[config.mk]
export PLATFORM = asap7
export DESIGN_NAME = rsa_residue_gen
export DESIGN_NICKNAME = d
export VERILOG_FILES = /design/src/rtl/rsa_residue_gen.sv
export SDC_FILE = /design/constraint.sdc
export NUM_CORES = 1
export LEC_CHECK = 0
export ABC_AREA = 1
export BUFFER_PORTS_ARGS = -buffer_cell BUFx2_ASAP7_75t_R
export CAP_MARGIN = 20
export CORE_MARGIN = 1
export CORE_UTILIZATION = 40
export CORNER = BC
export DETAILED_ROUTE_END_ITERATION = 16
export SYNTH_ARGS = -nofsm -noshare
export SYNTH_HDL_FRONTEND = slang
export SYNTH_SLANG_ARGS = --single-unit
[constraint.sdc]
# times in ps, capacitances in fF
create_clock -name pclk -period 365 [get_ports pclk]
set_clock_uncertainty 15 [all_clocks]
set_input_delay 36.5 -clock pclk [delete_from_list [all_inputs] [get_ports pclk]]
set_output_delay 36.5 -clock pclk [all_outputs]
set_load 0.5 [all_outputs]
[src/rtl/rsa_residue_gen.sv]
// ---------------------------------------------------------------------------
// rsa_residue_gen
//
// Computes the Montgomery conversion constant R^2 mod M, with R = 2^KEY_WIDTH.
// Starting from r = 1 the block performs 2*KEY_WIDTH modular doublings, one
// per clock (shift left, subtract M once if the result reaches M). This leaves
// r = 2^(2*KEY_WIDTH) mod M. The result feeds the residue register of the
// RSA MMIO engine.
//
// Ports
//   pclk           clock, rising edge
//   nreset         synchronous, active-low reset
//   start          request a computation (sampled only while idle)
//   abort          cancel an in-flight computation; also blocks start in idle
//   modulus        M, latched when start is accepted
//   busy           high while iterating (exactly 2*KEY_WIDTH cycles)
//   done           one-cycle completion pulse (normal or error)
//   residue_valid  sticky: residue holds R^2 mod M for the latched M
//   residue        result
//   error          sticky: the latched M was rejected (even, 0 or 1)
// ---------------------------------------------------------------------------
module rsa_residue_gen #(
    parameter int KEY_WIDTH = 64,
    parameter int CNT_W     = $clog2(2*KEY_WIDTH)+1
) (
    input  logic                 pclk,
    input  logic                 nreset,
    input  logic                 start,
    input  logic                 abort,
    input  logic [KEY_WIDTH-1:0] modulus,
    output logic                 busy,
    output logic                 done,
    output logic                 residue_valid,
    output logic [KEY_WIDTH-1:0] residue,
    output logic                 error
);

    typedef enum logic [1:0] {
        IDLE = 2'd0,
        RUN  = 2'd1,
        FIN  = 2'd2
    } state_t;

    localparam logic [CNT_W-1:0] LAST_ITER = CNT_W'(2*KEY_WIDTH-1);

    state_t               state_q,   state_d;
    logic [KEY_WIDTH-1:0] m_q,       m_d;
    logic [KEY_WIDTH-1:0] r_q,       r_d;
    logic [CNT_W-1:0]     cnt_q,     cnt_d;
    logic                 done_q,    done_d;
    logic                 valid_q,   valid_d;
    logic                 err_q,     err_d;
    logic [KEY_WIDTH-1:0] residue_q, residue_d;

    // One modular doubling step. Because r < M, 2r < 2M, so one conditional
    // subtract is enough. The subtract can be done in KEY_WIDTH bits: when it
    // is selected the true difference is below M and therefore fits.
    logic [KEY_WIDTH:0]   dbl;
    logic                 dbl_ge_m;
    logic [KEY_WIDTH-1:0] dbl_minus_m;
    logic [KEY_WIDTH-1:0] r_step;

    assign dbl         = {r_q, 1'b0};
    assign dbl_ge_m    = (dbl >= {1'b0, m_q});
    assign dbl_minus_m = dbl[KEY_WIDTH-1:0] - m_q;
    assign r_step      = dbl_ge_m ? dbl_minus_m : dbl[KEY_WIDTH-1:0];

    // A modulus is usable only if it is odd and at least 3.
    logic mod_ok;
    assign mod_ok = modulus[0] && (modulus != KEY_WIDTH'(1));

    always_comb begin
        state_d   = state_q;
        m_d       = m_q;
        r_d       = r_q;
        cnt_d     = cnt_q;
        done_d    = 1'b0;
        valid_d   = valid_q;
        err_d     = err_q;
        residue_d = residue_q;

        case (state_q)
            IDLE: begin
                // abort has priority over start while idle.
                if (start && !abort) begin
                    m_d       = modulus;
                    valid_d   = 1'b0;
                    err_d     = 1'b0;
                    residue_d = '0;
                    if (mod_ok) begin
                        r_d     = KEY_WIDTH'(1);
                        cnt_d   = '0;
                        state_d = RUN;
                    end else begin
                        // Rejected modulus: report in the very next cycle.
                        err_d   = 1'b1;
                        done_d  = 1'b1;
                        state_d = FIN;
                    end
                end
            end

            RUN: begin
                if (abort) begin
                    valid_d   = 1'b0;
                    err_d     = 1'b0;
                    residue_d = '0;
                    state_d   = IDLE;
                end else begin
                    r_d   = r_step;
                    cnt_d = cnt_q + CNT_W'(1);
                    if (cnt_q == LAST_ITER) begin
                        // Outputs are registered here so that done, residue
                        // and residue_valid all appear together in the FIN cycle.
                        residue_d = r_step;
                        valid_d   = 1'b1;
                        err_d     = 1'b0;
                        done_d    = 1'b1;
                        state_d   = FIN;
                    end
                end
            end

            FIN: begin
                // The done pulse is already out; an abort here withdraws the
                // sticky status so the result is not used.
                if (abort) begin
                    valid_d   = 1'b0;
                    err_d     = 1'b0;
                    residue_d = '0;
                end
                state_d = IDLE;
            end

            default: begin
                state_d = IDLE;
            end
        endcase
    end

    always_ff @(posedge pclk) begin
        if (!nreset) begin
            state_q   <= IDLE;
            m_q       <= '0;
            r_q       <= '0;
            cnt_q     <= '0;
            done_q    <= 1'b0;
            valid_q   <= 1'b0;
            err_q     <= 1'b0;
            residue_q <= '0;
        end else begin
            state_q   <= state_d;
            m_q       <= m_d;
            r_q       <= r_d;
            cnt_q     <= cnt_d;
            done_q    <= done_d;
            valid_q   <= valid_d;
            err_q     <= err_d;
            residue_q <= residue_d;
        end
    end

    assign busy          = (state_q == RUN);
    assign done          = done_q;
    assign residue_valid = valid_q;
    assign residue       = residue_q;
    assign error         = err_q;

endmodule

---- After elaboration in Yosys (flattened, before gate mapping) ----
Index checks and enable logic that the tools add are counted.
word-level totals
  register bits after elaboration ......... 205
  bits in latches ......................... 0
  bits in writable memories ............... 0
  bits in read-only memories .............. 0
  input bits .............................. 68
  logic and storage cells ................. 63
  memories kept ........................... 0
operators by class
  add/sub/neg operators ................... 2
  $mul .................................... 0
  divide/modulo/power cells ............... 0
  magnitude comparators ................... 1
  equal/unequal tests ..................... 9
  shift operators ......................... 0
  multiplexer cells ....................... 33
  bitwise logic cells ..................... 0
  reduce and logical (&&, ||, !) cells .... 10
operators by type and width
  operator                                                                  number
  64-bit two-way mux                                                        8
  64-bit case mux with 3 select lines                                       1
  64-bit case mux with 2 select lines                                       1
  65-bit by 64-bit >= comparator with 1-bit output                          1
  64-bit by 1-bit inequality test with 1-bit output, second input constant  1
  64-bit subtractor                                                         1
  8-bit two-way mux                                                         3
  8-bit case mux with 2 select lines                                        1
  1-bit two-way mux                                                         11
  8-bit by 1-bit adder with 8-bit output, second input constant             1
  8-bit by 7-bit equality test with 1-bit output, second input constant     1
  2-bit two-way mux                                                         4
  2-bit inequality test, second input constant                              4
  4-bit AND reduction                                                       2
  1-bit case mux with 3 select lines                                        2
  2-bit case mux with 2 select lines                                        1
  2-bit AND reduction                                                       2
  3-bit by 2-bit inequality test with 1-bit output, second input constant   1
  3-bit nonzero test                                                        1
  2-bit by 1-bit equality test with 1-bit output, second input constant     1
  2-bit equality test, second input constant                                1
  1-bit logical AND                                                         2
  2-bit zero test                                                           1
  1-bit case mux with 2 select lines                                        1
  other kinds (2)                                                           2

---- Depth between registers and ports, before layout ----
Gate-level depths: netlist (run 1).
  depth in word-level cells ............... 5
  mapped depth ............................ 16
  gate-level depth less buffers ........... 16

---- Worst setup path before layout (run 1) ----
Ideal clock, no wire load.
  path type ............................... flip-flop to flip-flop
  start ................................... reg r_q[39]
  end ..................................... reg r_q[34]
  library setup time ...................... 11.6 ps
  arrival time ............................ 279.5 ps
  data required time ...................... 338.4 ps
  slack ................................... 58.9 ps
  cell stages (with the launch flop) ...... 17
  path buffers ............................ 2
  period minus slack after synthesis ...... 306.1 ps
  cells stage by stage .................... DFFHQNx1 > XNOR2x1 > NAND2x2 > NOR2x2 > INVx2 > NOR2x2 > INVx2 > NOR2x2 > AND2x2 > NAND2x2 > AOI21x1 > NOR2x2 > BUFx6f > BUFx12f > AOI21x1 > OAI21x1 > AOI21x1
on the way
  cells in the longest elaborated chain, start to end .. 4
RTL lines
  what                                              RTL line  RTL
  start, declared                                   48        logic [KEY_WIDTH-1:0] r_q, r_d;
  start signal, assigned                            154       r_q <= r_d;
  65-bit by 64-bit >= comparator with 1-bit output  64        assign dbl_ge_m = (dbl >= {1'b0, m_q});
  64-bit two-way mux                                66        assign r_step = dbl_ge_m ? dbl_minus_m : dbl[KEY_WIDTH-1:0];
  64-bit two-way mux                                104       if (abort) begin
  64-bit case mux with 2 select lines               82        case (state_q)
Every way passes these cells. The select of a mux whose other input is x is not followed.
A chain may end at the register's enable or synchronous reset.

---- Worst setup path in the final report (run 1) ----
  start ................................... reg r_q[39]
  end ..................................... reg residue_q[9], in the netlist residue[9]
on the way
  cells in the longest elaborated chain, start to end .. 5
RTL lines
  what                                              RTL line  RTL
  65-bit by 64-bit >= comparator with 1-bit output  64
  64-bit two-way mux                                66
  64-bit two-way mux                                112       if (cnt_q == LAST_ITER) begin
  64-bit two-way mux                                104
  64-bit case mux with 3 select lines               82
  end signal, assigned                              159       residue_q <= residue_d;
  end, declared                                     53        logic [KEY_WIDTH-1:0] residue_q, residue_d;
Every way passes these cells. The select of a mux whose other input is x is not followed.

==> impl_metrics.env, run 1 <==
export IMPL_required_ps=398
export IMPL_clk_pin_slew_ps=15
export IMPL_ff2ff_setup_slack_ps=16
export IMPL_m2_length_mm=2.788
export IMPL_synth_seq_area_share_pct=22.45
export IMPL_critPathMaxStageDelay_ps=51
export IMPL_cts_buffers=14
export IMPL_cts_sinks=205
export IMPL_final_cell_mix="INVx1, OAI21x1, BUFx2"
export IMPL_cpMostUsedCell="NOR2x2"
export IMPL_seq_power_share_pct=38.4
export IMPL_cp_max_fo=41
export IMPL_worst_slew_pin_slew_ps=214.1
export IMPL_stdcell_count=2909
export IMPL_ys_ff_latch=205
export IMPL_initial_core_util_pct=40.30
export IMPL_powerDensity_mw_per_mm2=7773
export IMPL_drt_pass1_iterations=5
export IMPL_drv_slew=0
export IMPL_clkLatencyLatePin_ps=65
export IMPL_clkPwrFrac_pct=31.6
export IMPL_dp_cells=2699
export IMPL_grt_remaining_overflow=0
export IMPL_synth_warnings=1
export IMPL_grt_pass1_wl_mm=10.23
export IMPL_syn_area_per_cell_um2=0.1131
export IMPL_intPower_mw=1.542
export IMPL_gp_congestion=0.6594
export IMPL_min_path_type="input pin to flop"
export IMPL_critPathBufInv=3
export IMPL_combPwrFrac_pct=30.1
export IMPL_fin_util_pct=45.58
export IMPL_cp_top_family="simple AND/OR/NAND/NOR gates"
export IMPL_status="finished clean"
export IMPL_cap_violations=0
export IMPL_start_kind="flop"
export IMPL_cts_root_buf="BUFx8"
export IMPL_power_switching_mw=0.7984
export IMPL_die_w_um=27.80
export IMPL_fmax_mhz=2863
export IMPL_setup_tns_ps=0
export IMPL_die_h_um=27.80
export IMPL_wl_per_cell_um=2.293
export IMPL_synth_cell_types=35
export IMPL_core_area_um2=660.7
export IMPL_cts_setup_buffers=0
export IMPL_drc=0
export IMPL_diodes=0
export IMPL_drtIter0Drc=235
export IMPL_multi_input_area_um2=182.3
export IMPL_rows=95
export IMPL_netSwitchingFraction_pct=34.11
export IMPL_cts_resized=0
export IMPL_finalCriticalPeriod_ps=349.3
export IMPL_grtUsageTotal_pct=10.37
export IMPL_hold_buffers=186
export IMPL_r2r_cells=15
export IMPL_min_path_cells=4
export IMPL_finalSetupViolCount=0
export IMPL_io_pins=136
export IMPL_p_leak_nw=205.9
export IMPL_wl_m4_um=463
export IMPL_drive_gt1_share_pct=29.46
export IMPL_synth_area_um2=266.2
export IMPL_whs_ps=3.064
export IMPL_fin_crit_sh_pct=95.69
export IMPL_die_area_um2=772.8
export IMPL_cts_tree="done"
export IMPL_area_growth_pct=13.10
export IMPL_cp_cell_sequence="XNOR2x1 > NAND2x2 > NOR2x2 > INVx2 > NOR2x2 > INVx2 > NOR2x2 > AND2x2 > NAND2x2 > AOI21x1 > NOR2x2 > BUFx24 > AND2x2 > OAI21x1 > AOI21x1"
export IMPL_route_m3_wl_mm=3.274
export IMPL_critPathArrivalTime_ps=383
export IMPL_via_count=20330
export IMPL_clk_path_buf_depth=3
export IMPL_netlist_instances=2355
export IMPL_postRouteAntennaNets=0
export IMPL_slew_headroom_pct=33.10
export IMPL_grt_max_degree=42
export IMPL_grt_pass1_vias=19150
export IMPL_vias_per_cell=6.990
export IMPL_mostFrequentLayoutCell="INVx1"
export IMPL_slowest_stage="DFFHQNx1"
export IMPL_h_tree_depth=1
export IMPL_fillers=3606
export IMPL_critical_path_depth=15
export IMPL_seq_area_um2=59.78
export IMPL_vdd_drop_max_uv=3710
export IMPL_totalWireLength_mm=6.671
export IMPL_hold_viol=0
export IMPL_dp_hpwl_mm=5.483
export IMPL_criticalPathCategory="flop to flop"
export IMPL_nets=2733
export IMPL_end_kind="flop"
export IMPL_rsz0062_at_grt="false"
export IMPL_io_buffer_count=135
export IMPL_syn_nets=2424
## registers in the layout, summed over array words and instances, names as in the netlist
| register | cells |
|---|---|
| done | 1 |
| r_q | 64 |
| residue | 64 |
| m_q | 64 |
| state_q | 2 |
| error | 1 |
| residue_valid | 1 |
| cnt_q | 8 |
## worst reg2reg max path, delay by kind of cell (launching register included)
family | cells | stage delay (ps)
buffers and inverters | 3 | 46
AND/OR/NAND/NOR | 8 | 160
flip-flops | 1 | 51
AO/OA/AOI/OAI | 3 | 31
XOR/XNOR | 1 | 31
## path summary, 6_finish.rpt
| kind | end | from |
|---|---|---|
| setup / recovery | residue[9]$_SDFFE_PN0P_ | r_q[39]$_SDFFE_PN0P_ |
| hold / removal | m_q[23]$_SDFFE_PN0P_ | modulus[23] |
| setup reg to reg | residue[9]$_SDFFE_PN0P_ | r_q[39]$_SDFFE_PN0P_ |
| hold reg to reg | cnt_q[4]$_SDFFE_PN0P_ | cnt_q[4]$_SDFFE_PN0P_ |
## stage by stage
step | worst slack (ps) | total power, mW | area, um^2
global placement | 28.41 | 1.577 | 281.7
finish | 15.73 | 2.341 | 301.1
CTS | 24.48 | 2.350 | 301.1
floorplan | 58.87 | 1.481 | 266.2
global route | 5.820 | 2.406 | 301.1
detailed placement | 24.47 | 1.578 | 281.7
## power by group through the flow
stage | clock [mW] | combinational, mW | sequential [mW]
6_report | 0.739 | 0.704 | 0.898
5_1_grt | 0.776 | 0.733 | 0.898
4_1_cts | 0.749 | 0.702 | 0.899
3_5_place_dp | 0 | 0.653 | 0.925
3_3_place_gp | 0 | 0.651 | 0.925
2_1_floorplan | 0 | 0.558 | 0.923
## logic make-up (layout without fill, tap and decap cells)
family | after synthesis | after routing | share of synthesized area [%]
adders and majority gates | 4 | 4 | 0.2245
and+or+nand+nor | 755 | 755 | 26.04
AOI/OAI and AO/OA | 820 | 820 | 35.16
xor gates and xnor gates | 116 | 116 | 6.999
buffers and inverters | 455 | 771 | 9.123
DFF | 205 | 205 | 22.45
## Yosys cell counts
library cell  number  share of area (%)
OR3x1              3              0.099
OAI21x1          356                 16
NOR3x1             8               0.48
BUFx6f             3               0.16
DFFHQNx1         205                 22
BUFx5              5               0.22
INVx2              5               0.11
INVx1            359                5.9
BUFx4              1              0.038
XOR2x2            65                3.9
AND2x2           108                3.5
OA21x2           103                3.9
NAND2x2            6               0.33
AND5x1             2              0.088
OR5x1              2              0.088
XNOR2x2           49                3.0
NOR2x2            11               0.60
AND3x1             7               0.23
BUFx3             11               0.36
BUFx8              2               0.13
BUFx10             2               0.15
AOI211x1           1              0.066
NAND2x1          318                 10
AOI21x1          319                 14
OR2x2              5               0.16
BUFx2             64                1.8
OA211x2           21               0.92
NOR2x1           252                8.3
BUFx12f            3               0.30
NAND3x1           19                1.1
MAJx2              3               0.15
FAx1               1              0.077
XNOR2x1            2               0.13
AO21x1            20               0.66
OR4x1             14               0.54
## layout make-up
cell class                 count  area share [%]
clock buffer                  21           1.748
inverter                     364           5.326
multi-input combinational   1695           60.54
tap                          238           2.305
timing repair buffer         384           10.06
sequential                   205           19.85
clock inverter                 2          0.1695
## metal layers
metal	up-vias	share of wire, %	GRT usage [%]
M1	8149	-	-
M2	11180	42	25.31
M3	875	49	21.64
M4	126	6.9	1.479
M5	2	2.2	1.609
M6	0	0	0
M7	-	0	0
(Power assumes the default switching activity.)
==> inputs of run 2 (changes only) <==
--- a/config.mk
+++ b/config.mk
@@ -11,7 +11,9 @@
 export CORE_MARGIN = 1
 export CORE_UTILIZATION = 40
 export CORNER = BC
+export CTS_BUF_LIST = BUFx8_ASAP7_75t_R
 export DETAILED_ROUTE_END_ITERATION = 16
+export HOLD_SLACK_MARGIN = 3.0
 export SYNTH_ARGS = -nofsm -noshare
 export SYNTH_HDL_FRONTEND = slang
 export SYNTH_SLANG_ARGS = --single-unit
==> run 2 against run 1 <==
  * Register-to-register slack improved by 2 ps
  * First-iteration DRC count increased by 9.8%
  * Combinational power increased by 1%
  * Via count increased by 1.4%
  * Non-clock buffer count increased by 38
  * Sequential cell count unchanged
  * Maximum frequency increased by 0.72%
  * Core utilization increased by 0.63 points
  * Hold slack improved by 4.6 ps
  * Wire length increased by 1.2%
==> impl_metrics.env, run 2 (same netlist as run 1, synthesis figures left out) <==
export IMPL_status="finished clean"
export IMPL_seq_power_share_pct=37.2
export IMPL_via_count=20610
export IMPL_wl_per_cell_um=2.269
export IMPL_totalWireLength_mm=6.750
export IMPL_rsz0062_at_grt="false"
export IMPL_area_growth_pct=14.67
export IMPL_clk_path_buf_depth=3
export IMPL_vdd_drop_max_uv=3438
export IMPL_hold_buffers=224
export IMPL_startpoint="r_q[39]$_SDFFE_PN0P_"
export IMPL_die_w_um=27.80
export IMPL_drc=0
export IMPL_h_tree_depth=1
export IMPL_end_kind="flop"
export IMPL_drive_gt1_share_pct=30.98
export IMPL_drt_pass1_iterations=4
export IMPL_worstHoldStart="modulus[40]"
export IMPL_min_path_cells=5
export IMPL_power_switching_mw=0.8199
export IMPL_diodes=0
export IMPL_netSwitchingFraction_pct=33.93
export IMPL_slew_headroom_pct=34.72
export IMPL_die_area_um2=772.8
export IMPL_setup_tns_ps=0
export IMPL_drtIter0Drc=258
export IMPL_io_pins=136
export IMPL_dp_hpwl_mm=5.483
export IMPL_finalCriticalPeriod_ps=346.8
export IMPL_cts_tree="done"
export IMPL_clkPwrFrac_pct=33.2
export IMPL_nets=2785
export IMPL_r2r_start="r_q[39]$_SDFFE_PN0P_"
export IMPL_clk_pin_slew_ps=14
export IMPL_intPower_mw=1.596
export IMPL_cp_max_fo=41
export IMPL_core_area_um2=660.7
export IMPL_criticalPathCategory="flop to flop"
export IMPL_clkLatencyLatePin_ps=67
export IMPL_power_mw=2.416
export IMPL_fin_crit_sh_pct=95.01
export IMPL_worst_slew_pin_slew_ps=208.9
export IMPL_hold_viol=0
export IMPL_start_kind="flop"
export IMPL_grt_remaining_overflow=0
export IMPL_fmax_mhz=2884
export IMPL_cts_setup_buffers=0
export IMPL_final_cell_mix="INVx1, BUFx2, OAI21x1"
export IMPL_cap_violations=0
export IMPL_initial_core_util_pct=40.30
export IMPL_required_ps=401
export IMPL_place_ws_ps=24.47
export IMPL_rows=95
export IMPL_combPwrFrac_pct=29.5
export IMPL_grt_pass1_vias=19600
export IMPL_powerDensity_mw_per_mm2=7914
export IMPL_cts_buffers=28
export IMPL_grt_pass1_wl_mm=10.36
export IMPL_finalSetupViolCount=0
export IMPL_die_h_um=27.80
export IMPL_gp_congestion=0.6594
export IMPL_p_leak_nw=208.2
export IMPL_vias_per_cell=6.929
export IMPL_grt_max_degree=42
export IMPL_grtUsageTotal_pct=10.50
export IMPL_critPathArrivalTime_ps=383
export IMPL_postRouteAntennaNets=0
export IMPL_r2r_cells=15
export IMPL_cts_sinks=205
export IMPL_cts_root_buf="BUFx8"
export IMPL_mostFrequentLayoutCell="INVx1"
export IMPL_timing_final_ws_setup_ps=18.21
export IMPL_drv_slew=0
export IMPL_min_path_type="input pin to flop"
export IMPL_io_buffer_count=135
export IMPL_cts_resized=0
==> run 2: final cells by class <==
class,instances,area [um^2]
flip-flops and latches,205,59.78
multi-input cells,1695,182.3
clock inverters,16,1.035
inverters,364,16.04
well taps,238,6.940
repair buffers,422,33.07
clock buffers,35,6.124
fillers,3616,355.4
==> run 2: per-stage QoR <==
step / util, % / cell area, um^2 / std cells / hold WS (ps)
CTS: 46.20 / 305.2 / 2974 / 3.028
floorplan: - / 266.2 / 2355 / 24.24
detailed placement: 42.64 / 281.7 / 2699 / 29.57
global placement: 42.64 / 281.7 / 2699 / 29.37
finish: 46.21 / 305.3 / 2975 / 7.628
global route: 46.21 / 305.3 / 2975 / 3.613
==> run 2: critical path: stages, from the launching register on <==
cell and delay (ps):
DFFHQNx1 50, XNOR2x1 30, NAND2x2 22, NOR2x2 17, INVx2 13, NOR2x2 13
INVx2 10, NOR2x2 10, AND2x2 20, NAND2x2 11, AOI21x1 12, NOR2x2 15
BUFx24 22, AND2x2 25, OAI21x1 9, AOI21x1 9
==> run 2: worst paths after layout <==
kind | to | slack [ps]
max | residue[9]$_SDFFE_PN0P_ | 18
max reg2reg | residue[9]$_SDFFE_PN0P_ | 18
min reg2reg | cnt_q[4]$_SDFFE_PN0P_ | 31
min | m_q[40]$_SDFFE_PN0P_ | 8
==> run 2: routing by layer <==
layer  wire length (um)  part of all wire (%)  global-route usage [%]
M2                 2799                    41                   25.36
M6                    0                     0                       0
M4                  474                   7.0                   1.650
M5                  166                   2.5                   1.822
M7                    0                     0                       0
M3                 3308                    49                   21.86
==> run 2: power by group through the flow <==
stage               sequential [mW]  clock (mW)  combinational (mW)
floorplan                     0.923           0               0.558
global placement              0.925           0               0.651
detailed placement            0.925           0               0.653
CTS                           0.900       0.815               0.711
global route                  0.900       0.847               0.743
finish                        0.899       0.803               0.714
==> inputs of run 3 (changes only) <==
--- a/config.mk
+++ b/config.mk
@@ -8,6 +8,7 @@
 export ABC_AREA = 1
 export BUFFER_PORTS_ARGS = -buffer_cell BUFx2_ASAP7_75t_R
 export CAP_MARGIN = 20
+export CORE_ASPECT_RATIO = 0.8
 export CORE_MARGIN = 1
 export CORE_UTILIZATION = 40
 export CORNER = BC
==> run 3 against run 2 <==
  * Maximum frequency down 1.5%
  * Sequential share of layout area grew 0.24 points
  * Die area barely moved
  * Design area shrank 1.2%
  * Wire length up 0.81%
  * Core utilization is 0.55 points lower
  * Clock power decreased by 8.6%
  * Hold slack worse by 0.27 ps
  * Highest routed layer unchanged
==> impl_metrics.env, run 3 (same netlist as run 1, synthesis figures left out) <==
export IMPL_clkLatencyLatePin_ps=67
export IMPL_required_ps=404
export IMPL_wl_per_cell_um=2.326
export IMPL_die_w_um=30.84
export IMPL_status="finished clean"
export IMPL_finalInstanceArea_um2=301.6
export IMPL_clkPwrFrac_pct=31.3
export IMPL_cts_sinks=205
export IMPL_initial_core_util_pct=40.31
export IMPL_grt_pass1_wl_mm=10.44
export IMPL_io_pins=136
export IMPL_clk_path_buf_depth=3
export IMPL_p_leak_nw=204.5
export IMPL_cp_max_fo=30
export IMPL_gp_congestion=0.6334
export IMPL_start_kind="flop"
export IMPL_cap_violations=0
export IMPL_worst_slew_pin_slew_ps=225.4
export IMPL_end_kind="flop"
export IMPL_powerDensity_mw_per_mm2=7780
export IMPL_rows=85
export IMPL_die_area_um2=773.4
export IMPL_slowest_stage="DFFHQNx1"
export IMPL_setup_tns_ps=0
export IMPL_postRouteAntennaNets=0
export IMPL_intPower_mw=1.550
export IMPL_stdcell_count=2925
export IMPL_nets=2764
export IMPL_place_ws_ps=19.81
export IMPL_cts_buffers=26
export IMPL_dpl_cell_area_um2=279.8
export IMPL_drtIter0Drc=212
export IMPL_grt_max_degree=45
export IMPL_netSwitchingFraction_pct=33.93
export IMPL_diodes=0
export IMPL_clk_pin_slew_ps=12
export IMPL_grt_pass1_vias=19560
export IMPL_power_mw=2.346
export IMPL_drv_slew=0
export IMPL_hold_buffers=212
export IMPL_combPwrFrac_pct=30.4
export IMPL_cts_root_buf="BUFx8"
export IMPL_fmax_mhz=2840
export IMPL_cts_tree="done"
export IMPL_cts_resized=0
export IMPL_die_h_um=25.08
export IMPL_area_growth_pct=13.27
export IMPL_fin_crit_sh_pct=96.46
export IMPL_final_cell_mix="INVx1, OAI21x1, BUFx2"
export IMPL_critPathBufInv=2
export IMPL_drt_pass1_iterations=4
export IMPL_io_buffer_count=135
export IMPL_vias_per_cell=7.136
export IMPL_critPathMaxStageDelay_ps=50
export IMPL_grtUsageTotal_pct=10.54
export IMPL_totalWireLength_mm=6.805
export IMPL_critPathArrivalTime_ps=391
export IMPL_grt_remaining_overflow=0
export IMPL_h_tree_depth=1
export IMPL_core_area_um2=660.5
export IMPL_rsz0062_at_grt="false"
export IMPL_dp_hpwl_mm=5.542
export IMPL_drc=0
export IMPL_cp_cell_sequence="XOR2x2 > NOR2x1 > NAND2x1 > NOR2x1 > NAND2x1 > INVx2 > AND2x2 > NAND2x2 > AOI21x1 > NOR2x2 > BUFx3 > AND2x2 > OAI21x1 > AOI21x1"
export IMPL_seq_power_share_pct=38.3
export IMPL_via_count=20870
export IMPL_dp_cells=2668
export IMPL_cp_top_family="simple AND/OR/NAND/NOR gates"
export IMPL_finalCriticalPeriod_ps=352.1
export IMPL_mostFrequentLayoutCell="INVx1"
export IMPL_power_switching_mw=0.7962
export IMPL_slew_headroom_pct=29.55
export IMPL_finalSetupViolCount=0
export IMPL_timing_final_ws_setup_ps=12.92
export IMPL_hold_viol=0
export IMPL_vdd_drop_max_uv=2368
export IMPL_min_path_type="input pin to flop"
export IMPL_cts_setup_buffers=0
export IMPL_criticalPathCategory="flop to flop"
export IMPL_drive_gt1_share_pct=30.24
run 3: cell count changes in the layout (fill, tap and decap cells not counted), sizes merged:
cell,previous run,this run
BUF,457,435
INV,380,377
run 3: power by group through the flow:
stage               Clock (mW)  Combinational [mW]  Sequential (mW)
floorplan                    0               0.558            0.923
global placement             0               0.652            0.925
detailed placement           0               0.653            0.925
CTS                      0.745               0.710            0.900
global route             0.774               0.741            0.901
finish                   0.734               0.713            0.900
run 3: path summary, 6_finish.rpt:
path,startpoint,depth (start not counted),slack [ps],to
max,m_q[27]$_SDFFE_PN0P_,14,13,r_q[18]$_SDFFE_PN0P_
min,modulus[14],5,7,m_q[14]$_SDFFE_PN0P_
max reg2reg,m_q[27]$_SDFFE_PN0P_,14,13,r_q[18]$_SDFFE_PN0P_
min reg2reg,cnt_q[4]$_SDFFE_PN0P_,1,30,cnt_q[4]$_SDFFE_PN0P_
run 3: area by class of cell:
cell class | instances | area [um^2]
clock buffer | 32 | 5.599
clock inverter | 13 | 0.6853
fill | 3550 | 359.0
inverter | 364 | 16.04
multi-input combinational | 1695 | 182.3
sequential | 205 | 59.78
tap | 213 | 6.211
timing repair buffer | 403 | 30.95
run 3: through the flow:
step | hold WS, ps | util (%)
after floorplan | 24.24 | -
after global placement | 29.54 | 42.36
after detailed placement | 29.64 | 42.36
after CTS | 3.035 | 45.66
after global routing | 3.674 | 45.66
final | 7.357 | 45.66
run 3: worst register-to-register path, stage delays in order (launching register included):
cell and delay [ps]:
DFFHQNx1 50, XOR2x2 37, NOR2x1 18, NAND2x1 21, NOR2x1 19, NAND2x1 16, INVx2 10, AND2x2 18
NAND2x2 11, AOI21x1 13, NOR2x2 14, BUFx3 31, AND2x2 47, OAI21x1 10, AOI21x1 13
run 3: layer usage:
metal / track usage (%) / vias to the layer above / routed length (um)
M7: 0 / - / 0
M6: 0 / 0 / 0
M5: 1.243 / 0 / 135
M4: 2.725 / 125 / 626
M3: 20.39 / 1025 / 3070
M2: 26.70 / 11500 / 2972
M1: - / 8221 / -
